File: src/rtl/lenet_stage_sequencer.sv
// Valid/settle sequencer for the four LeNet pipeline registers (image, conv2 in, conv3 in, output).
// Optional performance counters are built when LENET_SEQ_PERF_EN is defined.
module lenet_stage_sequencer #(
  parameter int S1_CYC = 3,
  parameter int S2_CYC = 2,
  parameter int S3_CYC = 1
) (
  input  logic       clk,
  input  logic       reset_n,
  input  logic       in_valid,
  output logic       in_ready,
  input  logic       flush,
  output logic [3:0] load_en,
  output logic       out_valid,
  input  logic       out_ready,
  output logic       busy
`ifdef LENET_SEQ_PERF_EN
  ,
  output logic [15:0] frame_cnt,
  output logic [15:0] stall_cnt
`endif
);

  // A settle time of zero still needs one cycle for the register to capture.
  localparam int S1E  = (S1_CYC < 1) ? 1 : S1_CYC;
  localparam int S2E  = (S2_CYC < 1) ? 1 : S2_CYC;
  localparam int S3E  = (S3_CYC < 1) ? 1 : S3_CYC;
  localparam int SMX  = (S1E > S2E) ? ((S1E > S3E) ? S1E : S3E) : ((S2E > S3E) ? S2E : S3E);
  localparam int CW   = (SMX > 1) ? $clog2(SMX) : 1;

  localparam logic [1:0] ST_IDLE   = 2'd0;
  localparam logic [1:0] ST_ACTIVE = 2'd1;
  localparam logic [1:0] ST_FLUSH  = 2'd2;

  logic [3:0] v_reg, v_next;
  logic [1:0] state_reg, state_next;
  logic [2:0] settled;
  logic [2:0] adv;
  logic       drain3;

  genvar gi;
  generate
    for (gi = 0; gi < 3; gi++) begin : g_settle
      localparam int SE = (gi == 0) ? S1E : ((gi == 1) ? S2E : S3E);
      localparam logic [CW-1:0] LD = CW'(SE - 1);
      logic [CW-1:0] cnt_reg;

      always_ff @(posedge clk or negedge reset_n) begin
        if (!reset_n) begin
          cnt_reg <= '0;
        end else if (flush) begin
          cnt_reg <= '0;
        end else if (load_en[gi]) begin
          cnt_reg <= LD;
        end else if (cnt_reg != '0) begin
          cnt_reg <= cnt_reg - CW'(1);
        end
      end

      assign settled[gi] = v_reg[gi] && (cnt_reg == '0);
    end
  endgenerate

  // Advance decisions ripple from the output slot back to the image buffer,
  // so a slot freed this cycle can be refilled in the same cycle.
  always_comb begin
    drain3   = v_reg[3] && out_ready && !flush;
    adv[2]   = !flush && settled[2] && (!v_reg[3] || drain3);
    adv[1]   = !flush && settled[1] && (!v_reg[2] || adv[2]);
    adv[0]   = !flush && settled[0] && (!v_reg[1] || adv[1]);
    in_ready = !flush && (!v_reg[0] || adv[0]);
    load_en  = {adv, in_valid && in_ready};
    if (flush) begin
      v_next = 4'b0000;
    end else begin
      v_next = load_en | (v_reg & ~{drain3, adv});
    end
  end

  always_comb begin
    state_next = state_reg;
    if (flush) begin
      state_next = ST_FLUSH;
    end else begin
      case (state_reg)
        ST_IDLE:   state_next = load_en[0] ? ST_ACTIVE : ST_IDLE;
        ST_ACTIVE: state_next = (v_next != 4'b0000) ? ST_ACTIVE : ST_IDLE;
        ST_FLUSH:  state_next = load_en[0] ? ST_ACTIVE : ST_IDLE;
        default:   state_next = ST_IDLE;
      endcase
    end
  end

  always_ff @(posedge clk or negedge reset_n) begin
    if (!reset_n) begin
      v_reg     <= 4'b0000;
      state_reg <= ST_IDLE;
    end else begin
      v_reg     <= v_next;
      state_reg <= state_next;
    end
  end

  assign out_valid = v_reg[3];
  assign busy      = |v_reg;

`ifdef LENET_SEQ_PERF_EN
  logic [15:0] frame_cnt_reg;
  logic [15:0] stall_cnt_reg;

  // Flush deliberately leaves the counters alone; only reset clears them.
  always_ff @(posedge clk or negedge reset_n) begin
    if (!reset_n) begin
      frame_cnt_reg <= 16'h0000;
      stall_cnt_reg <= 16'h0000;
    end else begin
      if (drain3) begin
        frame_cnt_reg <= frame_cnt_reg + 16'h0001;
      end
      if (v_reg[3] && !out_ready && (stall_cnt_reg != 16'hFFFF)) begin
        stall_cnt_reg <= stall_cnt_reg + 16'h0001;
      end
    end
  end

  assign frame_cnt = frame_cnt_reg;
  assign stall_cnt = stall_cnt_reg;
`endif

endmodule
File: config.mk
export PLATFORM = ihp-sg13g2
export DESIGN_NAME = lenet_stage_sequencer
export DESIGN_NICKNAME = d
export VERILOG_FILES = /design/src/rtl/lenet_stage_sequencer.sv
export SDC_FILE = /design/constraint.sdc
export NUM_CORES = 1
export LEC_CHECK = 0
export CAP_MARGIN = 20
export CORE_AREA = 18 18 81 84
export CTS_CLUSTER_SIZE = 7
export DETAILED_ROUTE_END_ITERATION = 6
export DIE_AREA = 0 0 99 102
export DONT_BUFFER_PORTS = 1
export PLACE_DENSITY = 0.49
export SLEW_MARGIN = 20
export SYNTH_ARGS = -nofsm -noshare
export SYNTH_HDL_FRONTEND = slang
export SYNTH_SLANG_ARGS = --single-unit
File: constraint.sdc
create_clock -name clk -period 0.8 [get_ports clk]
set_input_delay 0.08 -clock clk [delete_from_list [all_inputs] [get_ports clk]]
set_output_delay 0.08 -clock clk [all_outputs]
set_load 0.01 [all_outputs]
* Yosys cells after proc, flatten, opt, wreduce, memory -nomap -nowiden *
Index checks and enable logic that the tools add are counted.

cells by class
  $add $sub $neg = 3
  multiplexer cells = 10
  bitwise gates (word level) = 3
  reduce and logical (&&, ||, !) cells = 32

operators with widths
  kind                                                                 count
  2-bit two-way mux                                                    9
  1-bit logical AND                                                    13
  3-bit nonzero test                                                   3
  2-bit zero test                                                      3
  2-bit nonzero test                                                   3
  2-bit by 1-bit subtractor with 2-bit output (second input constant)  3
  1-bit zero test                                                      5
  4-bit AND                                                            1
  1-bit logical OR                                                     4
  4-bit two-way mux                                                    1
  4-bit inverter                                                       1
  4-bit OR                                                             1
  4-bit OR reduction                                                   1

word-level totals
  register bits = 10
  bits of input ports = 5
  word-level logic and storage cells = 52

* Depth between registers and ports, before layout *
Gate-level depths: netlist of run 1.

  depth after elaboration = 13
  depth in mapped cells = 4
  mapped depth without buffers = 4

* Least setup slack after synthesis of run 1 *
Ideal clock, no wire load.

  path type = reg2reg
  from = register v_reg[2]
  to = register v_reg[0]
  arrival time = 0.601 ns
  setup slack = 0.061 ns
  cell stages (with the launch flop) = 5
  cell sequence = dfrbpq_1 -> nor4_2 -> nand2b_1 -> a21o_1 -> a221oi_1

on the way
  word-level cells in the longest chain between the ends = 12
  elaborated cells on any way between the ends = 15

ends and longest elaborated chain
  item                             line  text
  start, declared                  35    logic [3:0] v_reg, v_next;
  start signal, assigned           99    v_reg <= v_next;
  1-bit logical AND                60    assign settled[gi] = v_reg[gi] && (cnt_reg == '0);
  1-bit logical AND (2 in series)  68    adv[2] = !flush && settled[2] && (!v_reg[3] || drain3);
  1-bit logical OR *               69    adv[1] = !flush && settled[1] && (!v_reg[2] || adv[2]);
  1-bit logical AND *              69
  1-bit logical OR *               70    adv[0] = !flush && settled[0] && (!v_reg[1] || adv[1]);
  1-bit logical AND *              70
  1-bit logical OR                 71    in_ready = !flush && (!v_reg[0] || adv[0]);
  1-bit logical AND                71
  1-bit logical AND                72    load_en = {adv, in_valid && in_ready};
  4-bit OR *                       76    v_next = load_en | (v_reg & ~{drain3, adv});
  4-bit two-way mux *              73    if (flush) begin
  named net v_next[0]              35

The timed path passes the listed nets; every way through them passes the cells marked *.
A chain may end at the register's enable or synchronous reset.

* Worst setup path in the final report of run 1 *
  from = register g_settle[1].cnt_reg[0]
  to = output port load_en[0]

on the way
  word-level cells in the longest chain between the ends = 9

ends and longest elaborated chain
  item                             line  text
  start, declared                  46    logic [CW-1:0] cnt_reg;
  start signal, assigned           56    cnt_reg <= cnt_reg - CW'(1);
  2-bit zero test                  60
  1-bit logical AND                60
  1-bit logical AND (2 in series)  69
  1-bit logical OR                 70
  1-bit logical AND                70
  1-bit logical OR                 71
  1-bit logical AND                71
  1-bit logical AND                72
  end, declared                    13    output logic [3:0] load_en,

Every way passes these cells.

==> results of run 1 <==
-- final timing paths --
| path | slack, ns | endpoint | from | cells after the start |
|---|---|---|---|---|
| setup / recovery | -0.08 | load_en[0] | g_settle[1].cnt_reg[0] | 4 |
| hold / removal | 0.02 | g_settle[0].cnt_reg[1] | in_valid | 2 |
| setup reg to reg | -0.04 | v_reg[0] | g_settle[1].cnt_reg[0] | 5 |
| hold reg to reg | 0.30 | g_settle[0].cnt_reg[0] | g_settle[0].cnt_reg[0] | 1 |
| max in group asynchronous | 0.26 | g_settle[1].cnt_reg[1] | reset_n | 1 |
| min in group asynchronous | 0.49 | g_settle[2].cnt_reg[0] | reset_n | 1 |
-- cells in the mapped netlist (all sizes together), types with 2 or more instances --
library cell	instances	share of area (%)
and2	2	1.8
inv	5	2.7
a21oi	5	5.1
nor4	5	7.7
nand2b	3	2.7
nor2b	3	3.5
nand2	3	2.2
nand3b	2	2.6
nor2	5	3.6
nor3	4	4.4
o21ai	6	5.5
dfrbpq	10	49
-- critical path: stages, from the launching register on --
cell      delay (ns)
dfrbpq_2        0.23
nor4_2          0.05
nand2b_1        0.10
a21oi_2         0.14
a21oi_2         0.11
-- where the power goes --
part / internal, mW / switching, mW
logic: 0.0667 / 0.0648
registers: 0.707 / 0.0212
clock network: 0.0747 / 0.105
total: 0.848 / 0.191
-- cell type report --
type	instances	area, sq um	share of cell area, %
Multi-Input combinational cell	45	510	40.8
Timing Repair Buffer	18	185	14.8
Sequential cell	10	501	40.1
Inverter	5	27.2	2.18
Clock buffer	3	27.2	2.18
-- cells by family (layout without fill, tap and decap cells) --
| kind of cell | count (synthesis) | count (layout) | share of synthesized area (%) |
|---|---|---|---|
| AOI/OAI and AO/OA | 14 | 14 | 14.4 |
| buffers and inverters | 6 | 26 | 3.46 |
| DFF | 10 | 10 | 49.2 |
| and+or+nand+nor | 31 | 31 | 33.0 |
-- metrics by stage --
step           power (mW)  utilization, %
3_3_place_gp        0.815            25.4
4_1_cts              1.01            28.6
6_report             1.04            31.2
3_5_place_dp        0.818            25.4
5_1_grt              1.08            31.2
2_1_floorplan       0.795               -
-- cell usage in the layout (no fill, tap or decap), drive strengths merged --
master       netlist  routed
buf                1      17
dfrbpq            10      10
o21ai              6       6
inv                5       5
nor2               5       5
a21oi              5       5
nor4               5       5
dlygate4sd3        0       4
nor3               4       4
nor2b              3       3
nand2              3       3
nand2b             3       3
nand3b             2       2
and2               2       2
a21o               1       1
a221oi             1       1
or4                1       1
a22oi              1       1
or2                1       1
and3               1       1
nand3              1       1
-- routing by layer --
layer	vias to the layer above	global-route usage (%)	share of wire (%)
Metal1	266	-	-
Metal2	223	8.37	55
Metal3	4	4.53	44
Metal4	0	0	0.71
Metal5	-	0	0
-- repair_timing --
action | 4_1_cts | 5_1_grt
gates resized for setup | 12 | 5
setup buffers | 6 | 4
hold endpoints to repair | 7 | 6
setup endpoints to repair | 8 | 13
pin swaps | 7 | 9
hold buffers | 1 | 3
==> results.md, run 1 <==
- Core footprint: ~4000 sq um
- DP Worst Slack: -0.00639 ns
- Final GP Congestion: approximately 0.50
- Root Buffer: buf_2
- DIE AREA: between 10000 and 15000 sq um
- Status: finished with violations
- Chip Width: 99 um
- Avg Vias per Cell: around 6.1
- Fin crit period: between 0.8 and 0.9 ns
- Largest register FFs: 6
- Finished Cell Area: between 1000 and 1500 sq um
- Final worst slack: -0.0752 ns
- Final setup violation count: 7
- Die Y: roughly 100 um
- DR DRC count: 0
- Largest net degree at the start of global routing: 11
- Max-fanout violation count: 0
- Final Cycle Share: 109%
- Syn Inst Count: between 60 and 70
- Wire per inst: 25.9 um
- Final Slew Violations: 0
- Antenna diodes: 0
- Fin nets: between 80 and 90
- Top_reg_cell synth: dfrbpq_1
- Final hold violation count: 0
- Num rows: 17
- Placed instance area: between 1000 and 1500 sq um
- Max_cap viols: 0
- Area delta synth->final: 25.5%
- DP Cell Count: 64
- First-pass detailed-route iteration total: 4
- Post-route ant nets: 0
- Setup TNS: -0.326 ns
- First-pass GRT wire length: ~3300 um
- WL Metal4: ~15 um
- Final Skew: 0.00915 ns
- Metal2 wire length: ~1200 um
- Pwr/cell area: slightly above 800 nW/um^2
- Gr usage total: 3.13%
- Netlist cell types: 24
- Failing checks: setup timing
- Routed WL: ~2100 um
- Finished Layout Cells: just over 80
- Vias in the first global route: a little under 500
- Max Buffers Root-to-Sink: 2
- Synth warn: 1
- Share of post-route cells with drive strength above 1: between 30% and 40%
- H-tree depth: 1
- Final HPWL DP: between 1000 and 1500 um
- # fillers: between 200 and 300
- Congestion Overflow GR: 0
- Worst hold slack: 0.0240 ns
- RSZ-0062 raised after global routing: true
- Clk sink count: 10
- Syn Nets: 66
- WP data required: between 0.7 and 0.8 ns
- TAP cells: 0
- CTS tree: built
- Port Buf Inserts: 0
- Worst EP arrival: approximately 0.80 ns
- Pleak: approximately 180 nW
- Hold WC Path Type: in2reg
- Critical path class: reg2out
- Synth Register Bits: 10
- Crit. End Element: primary output
- Post-Syn Area: between 900 and 1000 sq um
- Post-synthesis sequential area ratio: ~50%
- Worst-Margin Slew: 0.258 ns
- Clock Pin Slew Worst Setup and Hold Paths: 0.06 ns
- Worst skew pair latency: 0.16 ns
- Post-Syn Area per Cell: ~16 sq um
- Crit path max fanout: 5
- Cts bufs inserted: 3
- Peak Freq: 1.14 GHz
- Drt initial violations: just over 40
- Io pins: 12
- CP Launch Type: flip-flop
- VDD IR max: approximately 3.3 mV
- DR WL Metal3: 930 um
- Antenna violations before repair: 0
- Starting Density: 24.8%
- Relative slew margins: 89.7%
- Vias: approximately 490
No activity file was read; power rests on OpenSTA's default activity.
==> run 2, diff against run 1 <==
--- a/config.mk
+++ b/config.mk
@@ -11,7 +11,7 @@
 export DETAILED_ROUTE_END_ITERATION = 6
 export DIE_AREA = 0 0 99 102
 export DONT_BUFFER_PORTS = 1
-export PLACE_DENSITY = 0.49
+export SKIP_CTS_REPAIR_TIMING = 1
 export SLEW_MARGIN = 20
 export SYNTH_ARGS = -nofsm -noshare
 export SYNTH_HDL_FRONTEND = slang
==> constraint.sdc (replaced) <==
create_clock -name clk -period 1.1 [get_ports clk]
set_input_delay 0.11 -clock clk [delete_from_list [all_inputs] [get_ports clk]]
set_output_delay 0.11 -clock clk [all_outputs]
set_load 0.01 [all_outputs]
==> run 2 against run 1 <==
Net effect: largest power group unchanged; die area is the same; largest cell class is now flip-flops and latches; the flow now finishes without violations; worst setup slack gained 0.19 ns; combinational power shrank 52%.
==> results.md, run 2 (same netlist as run 1, synthesis figures left out) <==
- Routed WL: ~1800 um
- Core footprint: 4010 sq um
- Status: finished clean
- Final setup violation count: 0
- Most frequent cells in the layout: 10 x dfrbpq_1, 6 x o21ai_1, 5 x nor2_1, 5 x inv_1, 4 x a21oi_1
- Max Buffers Root-to-Sink: 2
- Finished Cell Area: 1060 sq um
- Placed instance area: roughly 1000 sq um
- Commonest non-fill, non-tap cell in the layout: dfrbpq_1
- RSZ-0062 raised after global routing: false
- Worst skew pair latency: ~0.16 ns
- Hold WC Path Type: in2reg
- Largest register FFs: 6
- Num rows: 17
- Crit path max fanout: 3
- Vias: roughly 450
- Final HPWL DP: 1340 um
- Peak Freq: 1.02 GHz
- Relative slew margins: between 90 and 100%
- Chip Width: 99 um
- Fin crit period: between 0.9 and 1 ns
- Port Buf Inserts: 0
- Post-route ant nets: 0
- Cts bufs inserted: 3
- Share of post-route cells with drive strength above 1: between 10% and 20%
- DR WL Metal3: ~880 um
- VDD IR max: roughly 2.7 mV
- Worst reg2reg path startpoint: v_reg[3]
- Finished Layout Cells: 66
- RR Endpoint: v_reg[0]
- Finished Core Util: 26.3%
- Area delta synth->final: 6.01%
- Drt initial violations: 59
- CP Launch Type: flip-flop
- Pwr/cell area: a little under 700 nW/um^2
- Starting Density: between 20% and 30%
- Fin nets: 73
- Antenna violations before repair: 0
- Clock Pin Slew Worst Setup and Hold Paths: 0.06 ns
- Antenna diodes: 0
- CTS tree: built
- Final GP Congestion: around 0.5
- Max_cap viols: 0
- Setup crit start: v_reg[3]
- Worst Setup EP: load_en[2]
- Crit. End Element: primary output
- Worst EP arrival: 0.87 ns
- Largest net degree at the start of global routing: 17
- Final worst slack: ~0.12 ns
- Final hold violation count: 0
- DIE AREA: about 10000 sq um
- Final Skew: about 0.00024 ns
- Register-to-Register Path Depth: 4
- First-pass detailed-route iteration total: 4
- DR DRC count: 0
- Pleak: between 150 and 200 nW
- Critical path class: reg2out
- Congestion Overflow GR: 0
- Clk sink count: 10
- WP data required: 0.99 ns
- Reg-to-reg slack, setup: between 0.2 and 0.3 ns
- Avg Vias per Cell: 6.74
- Final Cycle Share: roughly nine tenths
- H-tree depth: 1
- WL Metal4: ~35 um
- Final Slew Violations: 0
- Vias in the first global route: 451
- Die Y: 102 um
- Metal2 wire length: roughly 850 um
- DR top layer: Metal4
- Setup TNS: 0 ns
- Gr usage total: 2.61%
- Wire per inst: between 20 and 30 um
- TAP cells: 0
- Worst-Margin Slew: around 0.20 ns
- Root Buffer: buf_2
- DP Worst Slack: 0.275 ns
- DP Cell Count: 61
- Io pins: 12
- First-pass GRT wire length: roughly 2800 um
- Max-fanout violation count: 0
==> run 2: final cells by class <==
type                    instances  area, sq um
fillers                       277         2950
flip-flops and latches         10          490
multi-input cells              45          472
repair buffers                  3         39.9
clock buffers                   3         27.2
inverters                       5         27.2
==> run 2: how the worst min path moves through the flow <==
stage | start | endpoint | slack (ns) | depth (start not counted)
floorplan | reset_n | g_settle[0].cnt_reg[0] | 0.21 | 0
global placement | flush | v_reg[0] | 0.17 | 1
detailed placement | flush | v_reg[3] | 0.18 | 1
CTS | flush | v_reg[0] | 0.002 | 1
global route | reset_n | g_settle[0].cnt_reg[1] | 0.02 | 0
finish | flush | v_reg[1] | 0.03 | 1
==> run 2: critical path: stages (launching register included) <==
cell	delay, ns
dfrbpq_1	0.22
nor2b_2	0.12
nor4_2	0.14
nor2b_1	0.09
nor2_1	0.14
==> run 2: power by group <==
group          internal (mW)  switching, mW
clock network         0.0543         0.0734
logic                 0.0295         0.0331
registers              0.511         0.0150
total                  0.595          0.122
==> run 2: through the flow <==
step,hold slack (ns),power (mW)
floorplan,0.207,0.578
global placement,0.173,0.590
detailed placement,0.176,0.591
CTS,0.00172,0.714
global route,0.0236,0.745
finish,0.0297,0.717
==> run 2: routing by layer <==
| layer | track usage, % | vias up |
|---|---|---|
| Metal5 | 0 | - |
| Metal4 | 0 | 0 |
| Metal3 | 4.61 | 4 |
| Metal2 | 5.92 | 206 |
| Metal1 | - | 235 |
==> run 3, diff against run 2 <==
--- a/config.mk
+++ b/config.mk
@@ -5,6 +5,7 @@
 export SDC_FILE = /design/constraint.sdc
 export NUM_CORES = 1
 export LEC_CHECK = 0
+export ABC_AREA = 1
 export CAP_MARGIN = 20
 export CORE_AREA = 18 18 81 84
 export CTS_CLUSTER_SIZE = 7
==> run 3 against run 2 <==
Net effect: worst hold slack got worse by 0.0078 ns; sequential share of layout area rose by 2.0 points; wire length fell by 15%; die area did not move; clock-buffer cell count did not move; global-route usage fell by 0.48 points; design area fell by 3.4%; non-clock buffer count rose by 6; critical path type unchanged; highest routed layer is now Metal3.
==> results.md, run 3 <==
- Avg Vias per Cell: around 5.2
- Synth warn: 1
- Fin nets: 76
- DR DRC count: 0
- VDD IR max: 2.54 mV
- CTS tree: built
- Chip Width: ~100 um
- RR Endpoint: g_settle[0].cnt_reg[0]
- Gr usage total: roughly 2.1%
- Worst reg2reg path startpoint: g_settle[2].cnt_reg[0]
- Register-to-Register Path Depth: 12
- First-pass GRT wire length: between 2000 and 2500 um
- Starting Density: 22.4%
- Post-route ant nets: 0
- Finished Core Util: between 20% and 30%
- Peak Freq: between 0.9 and 1 GHz
- Area delta synth->final: 13.3%
- WL Metal4: 0 um
- DP Cell Count: 57
- Leading area contributor after synthesis: dfrbpq_1
- Num rows: 17
- Wire per inst: ~22 um
- TAP cells: 0
- Clock Pin Slew Worst Setup and Hold Paths: ~0.06 ns
- Max Buffers Root-to-Sink: 2
- Placed instance area: approximately 900 sq um
- Setup crit start: g_settle[2].cnt_reg[0]
- Vias: between 300 and 400
- Pleak: approximately 190 nW
- Congestion Overflow GR: 0
- Port Buf Inserts: 0
- Post-Syn Area: roughly 900 sq um
- Pwr/cell area: roughly 700 nW/um^2
- Hold WC Path Type: in2reg
- WP data required: about 1 ns
- Fin crit period: 1.06 ns
- Drt initial violations: 50
- Total power: between 0.7 and 0.8 mW
- Relative slew margins: a little over nine tenths
- Crit. End Element: primary output
- Syn Nets: between 60 and 70
- Final Cycle Share: between 90% and 100%
- Worst Setup EP: load_en[0]
- Antenna violations before repair: 0
- Hold Path Depth: 1
- Metal2 wire length: 768 um
- Netlist cell types: 15
- Status: finished clean
- H-tree depth: 1
- Share of post-route cells with drive strength above 1: between 30% and 40%
- Commonest cells post-synth: 14 x inv_1, 10 x dfrbpq_1, 9 x nand2_2
- First-pass detailed-route iteration total: 3
- Top_reg_cell synth: dfrbpq_1
- Worst-Margin Slew: about 0.15 ns
- Finished Cell Area: 1020 sq um
- Final HPWL DP: approximately 1100 um
- Root Buffer: buf_2
- Cts bufs inserted: 3
- Most frequent cell after synthesis: inv_1
- Post-synth top area share: a little over half
- Vias in the first global route: 350
- Clk sink count: 10
- Die Y: approximately 100 um
- Max-fanout violation count: 0
- Largest net degree at the start of global routing: 11
- Finished Layout Cells: slightly below 70
- Most frequent cells in the layout: 12 x inv_1, 9 x nand2_2, 8 x dfrbpq_1, 8 x buf_1, 5 x nand2_1
- Max_cap viols: 0
- Final Skew: 0.00576 ns
- CP Launch Type: flip-flop
- Core footprint: about 4000 sq um
- Post-synthesis sequential area ratio: between 50% and 60%
- Final setup violation count: 0
- Final Slew Violations: 0
- Largest register FFs: 6
- Commonest non-fill, non-tap cell in the layout: inv_1
- Post-Syn Area per Cell: ~16 sq um
- Crit path max fanout: 3
- Final GP Congestion: between 0.4 and 0.5
- DIE AREA: 10100 sq um
- Antenna diodes: 0
- Worst hold slack: 0.0219 ns
- Routed WL: roughly 1500 um
- Synth top area cells: dfrbpq_1 54%, nand2_2 11%, inv_1 8.5%, nand2_1 4.0%, nor3_1 4.0%
- RSZ-0062 raised after global routing: true
- Final hold violation count: 0
- # fillers: approximately 280
- DR WL Metal3: approximately 730 um
- Reg-to-reg slack, setup: about 0.15 ns
- Io pins: 12
- Syn Inst Count: 57
- Worst skew pair latency: 0.16 ns
- Critical path class: reg2out
- Worst EP arrival: approximately 0.95 ns
- Synth Register Bits: 10
[run 3: cell count changes after synthesis, moves of 2 or more]
cell      before  now
a21oi_1        4    1
o21ai_1        6    4
nand3_1        1    3
nand3b_1       2    0
nor4_1         3    1
and2_1         2    0
nand2_2        0    9
inv_1          5   14
nor2_1         5    1
nand2b_1       3    0
nand2_1        3    5
[run 3: stage by stage]
step	setup slack [ns]	setup TNS [ns]
2_1_floorplan	0.199	0
3_3_place_gp	0.123	0
3_5_place_dp	0.100	0
4_1_cts	-0.0418	-0.0615
5_1_grt	-0.0275	-0.0290
6_report	0.0362	0
[run 3: cell type report]
class,count,area [sq um],area share [%]
clock buffers,3,27.2,2.67
inverters,15,98.0,9.61
multi-input cells,32,327,32.0
flip-flops and latches,10,494,48.4
repair buffers,9,74.4,7.30
[run 3: where the power goes]
group / switching, mW / total [mW] / internal (mW)
clock: 0.0775 / 0.132 / 0.0544
combinational: 0.0381 / 0.0649 / 0.0268
sequential: 0.00996 / 0.524 / 0.514
[run 3: how the worst min path moves through the flow]
| stage | start | to | slack [ns] |
|---|---|---|---|
| global route | flush | v_reg[3] | 0.02 |
| global placement | flush | v_reg[0] | 0.17 |
| CTS | flush | v_reg[0] | -0.001 |
| finish | flush | v_reg[1] | 0.02 |
| detailed placement | flush | v_reg[0] | 0.17 |
| floorplan | flush | v_reg[0] | 0.16 |
[run 3: logic make-up after synthesis]
group | count (synthesis) | synth area share [%]
and+or+nand+nor | 27 | 30.0
buffers and inverters | 15 | 10.5
DFF | 10 | 54.4
AOI/OAI and AO/OA | 5 | 5.04
[run 3: worst max-delay path: stages (launching register included)]
cell and delay [ns]:
dfrbpq_2 0.20, inv_2 0.03, nand2_2 0.04, nor2_2 0.07, nand2_2 0.06, nand2_2 0.04
nand2_2 0.06, nand2_2 0.05, nand2_2 0.05, nand2_2 0.05, nand2_2 0.06, nor2b_2 0.08
[run 3: metal layers]
metal   global-route usage, %  share of wire [%]  up-vias
Metal5                      0                  0        -
Metal1                      -                  -      207
Metal3                   3.94                 49        0
Metal2                   4.61                 51      149
Metal4                      0                  0        0
